<file path="src/rtl/sw_input_conditioner.sv">
// sw_input_conditioner
//   Conditions the raw board switches for the RISC_8bit core's sw[7:0] port.
//   Each bit is synchronised into the clk domain and debounced on its own.
//   A startup sequence fills the synchronisers and then loads the switch word
//   directly, so the core sees the real switch positions without a debounce
//   delay and without a spurious change event.
//
// Ports
//   clk        in   1      system clock, rising edge
//   rst        in   1      synchronous, active-high reset
//   sw_raw     in   WIDTH  asynchronous switch pins
//   sw_clean   out  WIDTH  debounced switch word (feeds the core's sw)
//   sw_valid   out  1      high once sw_clean reflects the switches after reset
//   sw_changed out  1      one-cycle pulse when sw_clean changes while running
//   sw_rise    out  WIDTH  bits that went 0->1 during the sw_changed cycle
//   sw_fall    out  WIDTH  bits that went 1->0 during the sw_changed cycle
module sw_input_conditioner #(
  parameter int WIDTH           = 8,
  parameter int SYNC_STAGES     = 2,
  parameter int DEBOUNCE_CYCLES = 4
) (
  input  logic             clk,
  input  logic             rst,
  input  logic [WIDTH-1:0] sw_raw,
  output logic [WIDTH-1:0] sw_clean,
  output logic             sw_valid,
  output logic             sw_changed,
  output logic [WIDTH-1:0] sw_rise,
  output logic [WIDTH-1:0] sw_fall
);

  localparam int CNT_W  = $clog2(DEBOUNCE_CYCLES) + 1;
  localparam int INIT_W = $clog2(SYNC_STAGES) + 1;
  localparam logic [CNT_W-1:0]  CNT_LAST  = CNT_W'(DEBOUNCE_CYCLES - 1);
  localparam logic [INIT_W-1:0] INIT_LAST = INIT_W'(SYNC_STAGES - 1);

  typedef enum logic [1:0] {S_INIT, S_LOAD, S_RUN} state_t;

  state_t            state, state_nxt;
  logic [INIT_W-1:0] init_cnt;
  logic              load_en;
  logic              run_en;

  logic [WIDTH-1:0]  sync_p [SYNC_STAGES];
  logic [WIDTH-1:0]  sync_out;

  logic [WIDTH-1:0]  stable, stable_nxt;
  logic [CNT_W-1:0]  cnt     [WIDTH];
  logic [CNT_W-1:0]  cnt_nxt [WIDTH];

  // ---- synchroniser chain: shifts every cycle, whatever the FSM state ----
  always_ff @(posedge clk) begin
    if (rst) begin
      for (int s = 0; s < SYNC_STAGES; s++) sync_p[s] <= '0;
    end else begin
      sync_p[0] <= sw_raw;
      for (int s = 1; s < SYNC_STAGES; s++) sync_p[s] <= sync_p[s-1];
    end
  end

  assign sync_out = sync_p[SYNC_STAGES-1];

  // ---- startup FSM: state register ----
  always_ff @(posedge clk) begin
    if (rst) begin
      state    <= S_INIT;
      init_cnt <= '0;
    end else begin
      state <= state_nxt;
      if (state == S_INIT && init_cnt != INIT_LAST)
        init_cnt <= init_cnt + INIT_W'(1);
    end
  end

  // ---- startup FSM: next state ----
  always_comb begin
    state_nxt = state;
    case (state)
      S_INIT:  if (init_cnt == INIT_LAST) state_nxt = S_LOAD;
      S_LOAD:  state_nxt = S_RUN;
      S_RUN:   state_nxt = S_RUN;
      default: state_nxt = S_INIT;
    endcase
  end

  // ---- startup FSM: outputs ----
  always_comb begin
    load_en  = (state == S_LOAD);
    run_en   = (state == S_RUN);
    sw_valid = (state == S_RUN);
  end

  // ---- per-bit debounce decision ----
  // A bit only moves after DEBOUNCE_CYCLES consecutive mismatching cycles;
  // any agreement in between restarts the count from zero.
  always_comb begin
    stable_nxt = stable;
    for (int i = 0; i < WIDTH; i++) cnt_nxt[i] = cnt[i];
    if (load_en) begin
      stable_nxt = sync_out;
    end else if (run_en) begin
      for (int i = 0; i < WIDTH; i++) begin
        if (sync_out[i] == stable[i]) begin
          cnt_nxt[i] = '0;
        end else if (cnt[i] == CNT_LAST) begin
          stable_nxt[i] = sync_out[i];
          cnt_nxt[i]    = '0;
        end else begin
          cnt_nxt[i] = cnt[i] + CNT_W'(1);
        end
      end
    end
  end

  // ---- stable word, counters and event outputs ----
  // Events are registered alongside stable so they line up with sw_clean.
  always_ff @(posedge clk) begin
    if (rst) begin
      stable     <= '0;
      sw_changed <= 1'b0;
      sw_rise    <= '0;
      sw_fall    <= '0;
      for (int i = 0; i < WIDTH; i++) cnt[i] <= '0;
    end else begin
      stable     <= stable_nxt;
      sw_changed <= run_en && (stable_nxt != stable);
      sw_rise    <= run_en ? (stable_nxt & ~stable) : '0;
      sw_fall    <= run_en ? (~stable_nxt & stable) : '0;
      for (int i = 0; i < WIDTH; i++) cnt[i] <= cnt_nxt[i];
    end
  end

  assign sw_clean = stable;

endmodule

</file>
<file path="config.mk">
export PLATFORM = ihp-sg13g2
export DESIGN_NAME = sw_input_conditioner
export DESIGN_NICKNAME = d
export VERILOG_FILES = /design/src/rtl/sw_input_conditioner.sv
export SDC_FILE = /design/constraint.sdc
export NUM_CORES = 1
export LEC_CHECK = 0
export ABC_AREA = 1
export BUFFER_PORTS_ARGS = -buffer_cell sg13g2_buf_2
export CORE_MARGIN = 20
export CORE_UTILIZATION = 59
export CTS_CLUSTER_SIZE = 7
export DETAILED_ROUTE_END_ITERATION = 10
export PLACE_DENSITY = 0.91
export REMOVE_ABC_BUFFERS = 1
export SYNTH_ARGS = -nofsm -noshare
export SYNTH_HDL_FRONTEND = slang
export SYNTH_SLANG_ARGS = --single-unit
</file>
<file path="constraint.sdc">
create_clock -name clk -period 2.3 [get_ports clk]
set_clock_uncertainty 0.15 [all_clocks]
set_input_delay 0.46 -clock clk [delete_from_list [all_inputs] [get_ports clk]]
set_output_delay 0.46 -clock clk [all_outputs]
set_load 0.01 [all_outputs]
</file>
==> run metrics, run 1 <==
critical path, cell by cell inv_4, nor2_2, buf_1, buf_1, buf_2; Yosys reg bits 69; Simple-Gate Fraction of Synth Area a little under a quarter; RSZ-0062 raised after global routing false; worst vdd ir between 0.006 and 0.007 V; n_taps 0; post-placement cell area 6150 um2; Post-CTS Setup Bufs 0; max-fanout violation count 1; outcome finished, violations left; die height roughly 140 um; mux contribution to synthesized area 0%; drt drc 0; gr ovfl total 0; Pre-antenna DRT Iters 4; setup_tns 0 ns; cts bufs inserted 17; chip width approximately 140 um; critical path data required time 1.69 ns; kind of cell adding the most delay to the critical path buffers and inverters; DR vias/cell 5.00; pwr dens 406 nW/um2; XOR/XNOR Fraction of Synth Area 0%; layout cell share with drive strength beyond 1 about 13%; Final ANT Viol Nets 0; CTS tree done; Buf+Inv Stages, Crit Path 4; NumNets Final approximately 450; violated checks max-fanout violations; CP Launch Type flop; DRT Wirelength between 8 and 9 mm; CP most frequent cell buf_1; complex-gate fraction of the synthesized area 8.07%; CTS max path bufs 2; Critical-path top delay cell dfrbpq_1; Cells after Synth 313; Skew-Pair Late Insertion Delay 0.33 ns; mapped cell area 5330 um2; post-layout min period around 1.9 ns; # diodes 0; worst rel slew slack 91.9%; area delta synth->final 23.8%; clk root buf buf_4; dpl hpwl 6.78 mm; GPL Wtd Cong 0.483; Clock transition at path regs 0.03 ns; number of clock sinks 69; row count 24; maxcap violations 0; Cell Count, Final, Fillers Out 448; Fin. Hold Viols 0; Worst Tran Pin Value ~0.2 ns; maximum fanout along the worst path 8; Worst setup EP type output pin; core region area 8580 um2; Placed Instances 420; crit path DAT 1.25 ns; synthesis warning total 1; Initial Util around 62%; number of hold buffers added after cts 0; first-pass GRT wire length 13.8 mm; Port Buffers 35; Slew Viols, Final 0; gr usage total 7.04%; Initial DRC Count around 110; initial antenna violation count 0; final instance area 6600 um2; hold slack ~0.11 ns; Seq/Total Area, Yosys 63.5%; Yosys cell types 19; Worst path max stage delay 0.22 ns; Power Total ~2700 uW; io pins 36; WS Path Type flop to output pin; H-tree depth 4; Mean Syn Cell Area between 15 and 20 um2; largest net degree at the start of global routing 17; Max Freq 537 MHz; LEAKAGE 0.161 uW; Hold Crit Class flop to flop; Final period util 81.0%; die area 18,200 um2; Final setup violation count 0; via count 2,241; vias in the first global route about 2,200; DR WL/cell roughly 19 um; main combinational cell family by area after synthesis simple AND/OR/NAND/NOR gates; Resized cells post-CTS 0
==> cells in the mapped netlist <==
library cell / n / area (um2)
nand2_1: 59 / 428
nand2_2: 1 / 10.9
and3_1: 2 / 25.4
a21o_1: 6 / 76.2
nand3_1: 1 / 9.07
nor2b_1: 33 / 299
inv_4: 2 / 21.8
nor2_2: 1 / 10.9
tiehi: 1 / 7.26
nor3_1: 8 / 72.6
dfrbpq_1: 69 / 3380
buf_1: 4 / 29.0
nor2_1: 51 / 370
o21ai_1: 14 / 127
buf_2: 3 / 27.2
inv_1: 31 / 169
buf_8: 1 / 23.6
a21oi_1: 25 / 227
nor2b_2: 1 / 12.7
==> layout make-up <==
type,instances,area [um2]
Clock inverter,11,59.9
Multi-Input combinational cell,202,1670
Sequential cell,69,3380
Clock buffer,17,392
Tie cell,69,501
Timing Repair Buffer,47,405
Inverter,33,191
Fill cell,363,1980
==> final timing paths <==
check          startpoint             to  slack (ns)  depth (start not counted)
max              state[1]       sw_valid        0.44                          5
min          sync_p[0][3]  sync_p[0][11]        0.11                          1
max reg2reg      state[1]     sw_changed        0.73                         12
min reg2reg  sync_p[0][3]  sync_p[0][11]        0.11                          1
==> report_power, final <==
part	total, uW	internal (uW)	switching, uW
combinational	135	46.1	88.4
sequential	1680	1660	14.6
clock	868	538	330
==> cells in the final DEF, fill, tap and decap left out, types with 8 or more instances in the layout <==
cell and instances:
nand2_1 59, buf_1 12, buf_2 35, o21ai_1 14
dfrbpq_1 69, nor2b_1 33, nor2_1 51, inv_1 42
buf_8 16, tiehi 69, a21oi_1 25, nor3_1 8
==> registers in the layout (all words and copies together), names as in the netlist <==
name,cells
sw_rise,8
sw_clean,8
sw_fall,8
sync_p,16
sw_changed,1
init_cnt,2
cnt,24
state,2
==> worst reg2reg max path, stage by stage, from the launching register on <==
cell	delay (ns)
dfrbpq_1	0.22
inv_4	0.04
nor2_2	0.13
buf_1	0.21
buf_1	0.20
nand2_1	0.09
nand2_1	0.09
nand2_1	0.11
nand2_1	0.07
nor2_1	0.04
nand2_1	0.04
nor2_1	0.04
nor2b_2	0.04
==> kinds of logic (layout without fill, tap and decap cells) <==
kind of cell	after synthesis	after routing
AND/OR/NAND/NOR	157	157
flip-flops	69	69
AO/OA/AOI/OAI	45	45
buffers and inverters	41	108
other	1	69
==> metrics by stage <==
| stage | setup WS, ns | utilization [%] |
|---|---|---|
| finish | 0.436 | 76.9 |
| global route | 0.384 | 76.9 |
| CTS | 0.456 | 76.9 |
| detailed placement | 0.834 | 71.6 |
| global placement | 0.874 | 71.6 |
| floorplan | 0.962 | - |
==> routing by layer <==
layer,part of all wire (%),track usage (%),routed length [um]
Metal2,57,19.7,5010
Metal3,39,9.63,3420
Metal4,3.3,0.131,291
Metal5,0,0,0
Note: power is estimated with default switching activity, not from simulation.
==> run 2, diff against run 1 <==
--- a/config.mk
+++ b/config.mk
@@ -8,10 +8,10 @@
 export ABC_AREA = 1
 export BUFFER_PORTS_ARGS = -buffer_cell sg13g2_buf_2
 export CORE_MARGIN = 20
-export CORE_UTILIZATION = 59
+export CORE_UTILIZATION = 57
 export CTS_CLUSTER_SIZE = 7
 export DETAILED_ROUTE_END_ITERATION = 10
-export PLACE_DENSITY = 0.91
+export PLACE_DENSITY = 0.88
 export REMOVE_ABC_BUFFERS = 1
 export SYNTH_ARGS = -nofsm -noshare
 export SYNTH_HDL_FRONTEND = slang
==> constraint.sdc (replaced) <==
create_clock -name clk -period 1.87 [get_ports clk]
set_clock_uncertainty 0.15 [all_clocks]
set_input_delay 0.374 -clock clk [delete_from_list [all_inputs] [get_ports clk]]
set_output_delay 0.374 -clock clk [all_outputs]
set_load 0.01 [all_outputs]
==> run metrics, run 2 (synthesis results as in run 1) <==
outcome finished, violations left; violated checks max-fanout violations; gr ovfl total 0; Port Buffers 35; setup_tns 0 ns; max-fanout violation count 1; gr usage total 6.92%; Placement Setup Slack 0.437 ns; Worst setup EP type output pin; clk root buf buf_4; RSZ-0062 raised after global routing false; Initial DRC Count 109; Crit Reg-Reg Endpoint sw_changed; Skew-Pair Late Insertion Delay 0.33 ns; cell count of the worst reg-to-reg path 12; maximum fanout along the worst path 8; Post-CTS Setup Bufs 0; via count roughly 2,200; DR vias/cell roughly 4.9; drt drc 0; layout cell share with drive strength beyond 1 12.9%; NumNets Final 450; row count 24; CP Launch Type flop; die area 18,700 um2; LEAKAGE 0.169 uW; worst rel slew slack 91.9%; dpl hpwl around 6.5 mm; H-tree depth 4; Final WS setup around 0.36 ns; post-layout min period about 1.5 ns; hold slack ~0.042 ns; Fin. Hold Viols 0; CP Launch Point state[1]; Clock transition at path regs 0.03 ns; RR Startpoint state[1]; core region area just under 9000 um2; Slew Viols, Final 0; Final ANT Viol Nets 0; n_taps 0; GPL Wtd Cong 0.474; WHS Endpoint sync_p[0][5]; WHS Path Cells 2; Power Total 3290 uW; critical path, cell by cell inv_4, nor2_2, buf_1, buf_2; # diodes 0; crit path DAT 0.98 ns; Initial Util 60.9%; number of hold buffers added after cts 0; setup slack, reg-to-reg 0.39 ns; Critical-path top delay cell dfrbpq_1; max reg flops 24; Reg with most FFs cnt; io pins 36; Final period util approximately four fifths; critical path data required time 1.35 ns; Worst path max stage delay 0.21 ns; cts bufs inserted 17; first-pass GRT wire length 13.8 mm; maxcap violations 0; biggest regs cnt x24, sync_p x16; Buf+Inv Stages, Crit Path 3; Max Freq 664 MHz; initial antenna violation count 0; vias in the first global route around 2,300; Worst Tran Pin Value 0.202 ns; die height approximately 140 um; Resized cells post-CTS 0; area delta synth->final 24.0%; pwr dens roughly 500 nW/um2; number of clock sinks 69; CTS tree done; Pre-antenna DRT Iters 4; DR WL/cell 19.0 um; DRT Wirelength around 8.6 mm; WS Path Type flop to output pin; most frequent cells in the layout 69 x dfrbpq_1, 69 x tiehi, 59 x nand2_1; worst vdd ir 0.00362 V; chip width 137 um; CTS max path bufs 2; largest net degree at the start of global routing 17; Final setup violation count 0; kind of cell adding the most delay to the critical path buffers and inverters; hold wc startpoint sw_raw[5]; Hold Crit Class input pin to flop
==> run 2: through the flow <==
step | utilization, % | area (um2) | instances
floorplan | - | 5740 | 373
global placement | 70.3 | 6150 | 421
detailed placement | 70.3 | 6150 | 421
CTS | 75.5 | 6610 | 449
global route | 75.5 | 6610 | 449
finish | 75.5 | 6610 | 449
==> run 2: worst register-to-register path: stages (launching register included) <==
cell	delay (ns)
dfrbpq_1	0.21
inv_4	0.04
nor2_2	0.09
buf_1	0.19
buf_1	0.17
nand2_1	0.09
nand2_1	0.09
nand2_1	0.11
nand2_1	0.06
nor2_1	0.05
nand2_1	0.04
nor2_1	0.04
nor2b_2	0.04
==> run 2: how the worst max path moves through the flow <==
stage | end | slack [ns] | depth (start not counted)
after floorplan | sw_changed | 0.53 | 10
after global placement | sw_changed | 0.47 | 12
after detailed placement | sw_changed | 0.44 | 12
after CTS | sw_valid | 0.36 | 4
after global routing | sw_valid | 0.28 | 4
final | sw_valid | 0.36 | 4
==> run 2: per-layer routing <==
metal | GRT usage (%) | routed length (um) | part of all wire (%) | up-vias
Metal1 | - | - | - | 1226
Metal5 | 0 | 0 | 0 | -
Metal2 | 18.4 | 4870 | 57 | 963
Metal3 | 10.2 | 3530 | 41 | 28
Metal4 | 0 | 158 | 1.8 | 0
==> run 2: final cells by class <==
class	count	area, um2
clock buffer	17	392
fill	393	2150
sequential	69	3380
timing repair buffer	48	414
inverter	33	191
multi-input combinational	202	1670
tie	69	501
clock inverter	11	59.9
==> run 2: power by group <==
group / internal (uW) / switching, uW
Combinational: 57.3 / 107
Clock: 661 / 405
Sequential: 2050 / 17.7
Total: 2760 / 529
==> run 3, diff against run 2 <==
--- a/config.mk
+++ b/config.mk
@@ -5,7 +5,7 @@
 export SDC_FILE = /design/constraint.sdc
 export NUM_CORES = 1
 export LEC_CHECK = 0
-export ABC_AREA = 1
+export ABC_AREA = 0
 export BUFFER_PORTS_ARGS = -buffer_cell sg13g2_buf_2
 export CORE_MARGIN = 20
 export CORE_UTILIZATION = 57
==> constraint.sdc (replaced) <==
create_clock -name clk -period 1.55 [get_ports clk]
set_clock_uncertainty 0.15 [all_clocks]
set_input_delay 0.31 -clock clk [delete_from_list [all_inputs] [get_ports clk]]
set_output_delay 0.31 -clock clk [all_outputs]
set_load 0.01 [all_outputs]
==> run metrics, run 3 <==
chip width 139 um; GPL Wtd Cong approximately 0.47; cts bufs inserted 17; post-layout min period 1.46 ns; Metal2 Wirelength 5.11 mm; Gate power share under 10%; die height 139 um; max-fanout violation count 1; Metal3 routed wirelength roughly 3.7 mm; Placement Setup Slack 0.270 ns; CP most frequent cell buf_2; via count 2,464; DRT Wirelength roughly 9 mm; Critical-path top delay cell dfrbpq_1; Yosys cell types 29; n_taps 0; Initial DRC Count approximately 140; Metal4 wire len 414 um; Buf+Inv Stages, Crit Path 3; CTS max path bufs 2; WS Path Type flop to output pin; Post-synth top cells 69 x dfrbpq_1, 31 x a21oi_1, 30 x nor2b_1; Final ANT Viol Nets 0; Cells after Synth just over 300; RSZ-0062 raised after global routing false; cell count of the worst reg-to-reg path 6; Yosys reg bits 69; drt drc 0; layout cell share with drive strength beyond 1 approximately an eighth; post-synth top area share 61.0%; most frequent cell after synthesis dfrbpq_1; hold slack 0.0143 ns; critical path data required time 1.09 ns; mapped cell area 5540 um2; worst rel slew slack 88.4%; gr ovfl total 0; Initial Util between 50% and 60%; critical path, cell by cell nand2b_2, inv_2, buf_2, buf_2; # diodes 0; max reg flops 24; crit path DAT 1.00 ns; LEAKAGE 0.190 uW; Slew Viols, Final 0; maximum fanout along the worst path 7; DR WL/cell slightly above 20 um; end of the critical path sw_valid; dpl hpwl around 6.9 mm; Seq/Total Area, Yosys ~61%; NumNets Final around 450; Clock transition at path regs roughly 0.03 ns; Worst Tran Pin Value 0.291 ns; sequential fraction of design power approximately 63%; sw power 605 uW; row count 25; Crit Reg-Reg Endpoint sw_changed; vias in the first global route 2,422; outcome finished, violations left; setup slack, reg-to-reg about 0.18 ns; Pint 3320 uW; gr usage total 6.93%; Max Freq 686 MHz; pwr dens approximately 560 nW/um2; RR Startpoint state[0]; Worst path max stage delay 0.19 ns; Critical Path Stages 4; most frequent cells in the layout 69 x dfrbpq_1, 69 x tiehi, 36 x buf_2; top post-synthesis cells by area dfrbpq_1 61%, a21oi_1 5.1%, nor2b_1 4.9%, nor3_1 3.6%, nor2_1 2.6%; synthesis warning total 1; kind of cell adding the most delay to the critical path buffers and inverters; Final setup violation count 0; core region area a little over 9000 um2; CTS tree done; largest area contributor in the netlist dfrbpq_1; Skew-Pair Late Insertion Delay ~0.33 ns; number of clock sinks about 70; worst vdd ir about 0.0052 V; Final period util approximately 94%; clock share of power between 30% and 40%; DR vias/cell 5.45; first-pass GRT wire length 14.8 mm; Sw Ratio 15.4%; CP Launch Type flop; initial antenna violation count 0; violated checks max-fanout violations; Port Buffers 35; H-tree depth 4; Worst setup EP type output pin; area delta synth->final 26.1%; ys flop type dfrbpq_1; Final WS setup 0.0918 ns; CP Launch Point state[0]; maxcap violations 0; Mean Syn Cell Area 18.2 um2; die area 19,200 um2; Reg with most FFs cnt; clk root buf buf_4; largest net degree at the start of global routing 17; io pins 36; Hold Crit Class input pin to flop; Fin. Hold Viols 0; Pre-antenna DRT Iters 4; biggest regs cnt x24, sync_p x16
-- run 3: power groups by stage --
stage                     clock [uW]  sequential (uW)  combinational, uW
final                           1280             2460                180
after global routing            1390             2460                200
after CTS                       1310             2460                175
after detailed placement           0             2490                161
after global placement             0             2480                158
after floorplan                    0             2480                102
-- run 3: timing repair --
item	in CTS	in global routing
hold buffers	8	0
setup buffers	0	0
hold endpoints to repair	8	0
endpoints found under the setup margin	0	1
resized for setup	0	1
-- run 3: kinds of logic (layout without fill, tap and decap cells) --
logic type,Yosys count,count (layout),share of synthesized area (%)
AO/OA/AOI/OAI,55,55,9.49
XOR/XNOR,9,9,2.36
buffers and inverters,35,115,4.09
flip-flops,69,69,61.0
multiplexers,4,4,1.31
other,1,69,0.131
AND/OR/NAND/NOR,131,131,21.6
-- run 3: how the worst min path moves through the flow --
stage | from | end | slack (ns) | cells after the start
after detailed placement | sync_p[0][2] | sync_p[0][10] | 0.10 | 1
after floorplan | sync_p[0][2] | sync_p[0][10] | 0.09 | 1
after global routing | rst | cnt[1][11] | 0.004 | 2
after CTS | rst | cnt[1][11] | 0.007 | 2
after global placement | sync_p[0][0] | sync_p[0][8] | 0.1 | 1
final | rst | cnt[1][11] | 0.01 | 2
-- run 3: worst register-to-register path: stages, from the launching register on --
cell	delay (ns)
dfrbpq_1	0.19
nand2b_2	0.16
buf_1	0.17
nor3_1	0.21
a221oi_1	0.18
and3_1	0.12
a21oi_1	0.07
-- run 3: through the flow --
step	instances	TNS [ns]	util (%)	area [um2]	power, uW
final	452	0	75.2	6990	3920
after detailed placement	416	0	68.9	6400	2650
after global placement	416	0	68.9	6400	2640
after floorplan	360	-0.0142	-	5930	2580
after CTS	452	0	75.1	6990	3950
after global routing	452	0	75.2	6990	4050
-- run 3: metal layers --
| layer | vias to the layer above | GRT usage (%) | share of wire [%] |
|---|---|---|---|
| Metal1 | 1319 | - | - |
| Metal2 | 1064 | 19.2 | 55 |
| Metal3 | 79 | 9.65 | 40 |
| Metal4 | 2 | 0.0725 | 4.5 |
| Metal5 | - | 0 | 0.17 |
-- run 3: final cells by class --
cell class | instances | area [um2]
inverter | 23 | 127
fill | 383 | 2310
tie | 69 | 501
clock buffer | 17 | 392
multi-input combinational | 199 | 1930
sequential | 69 | 3380
clock inverter | 11 | 59.9
timing repair buffer | 64 | 602
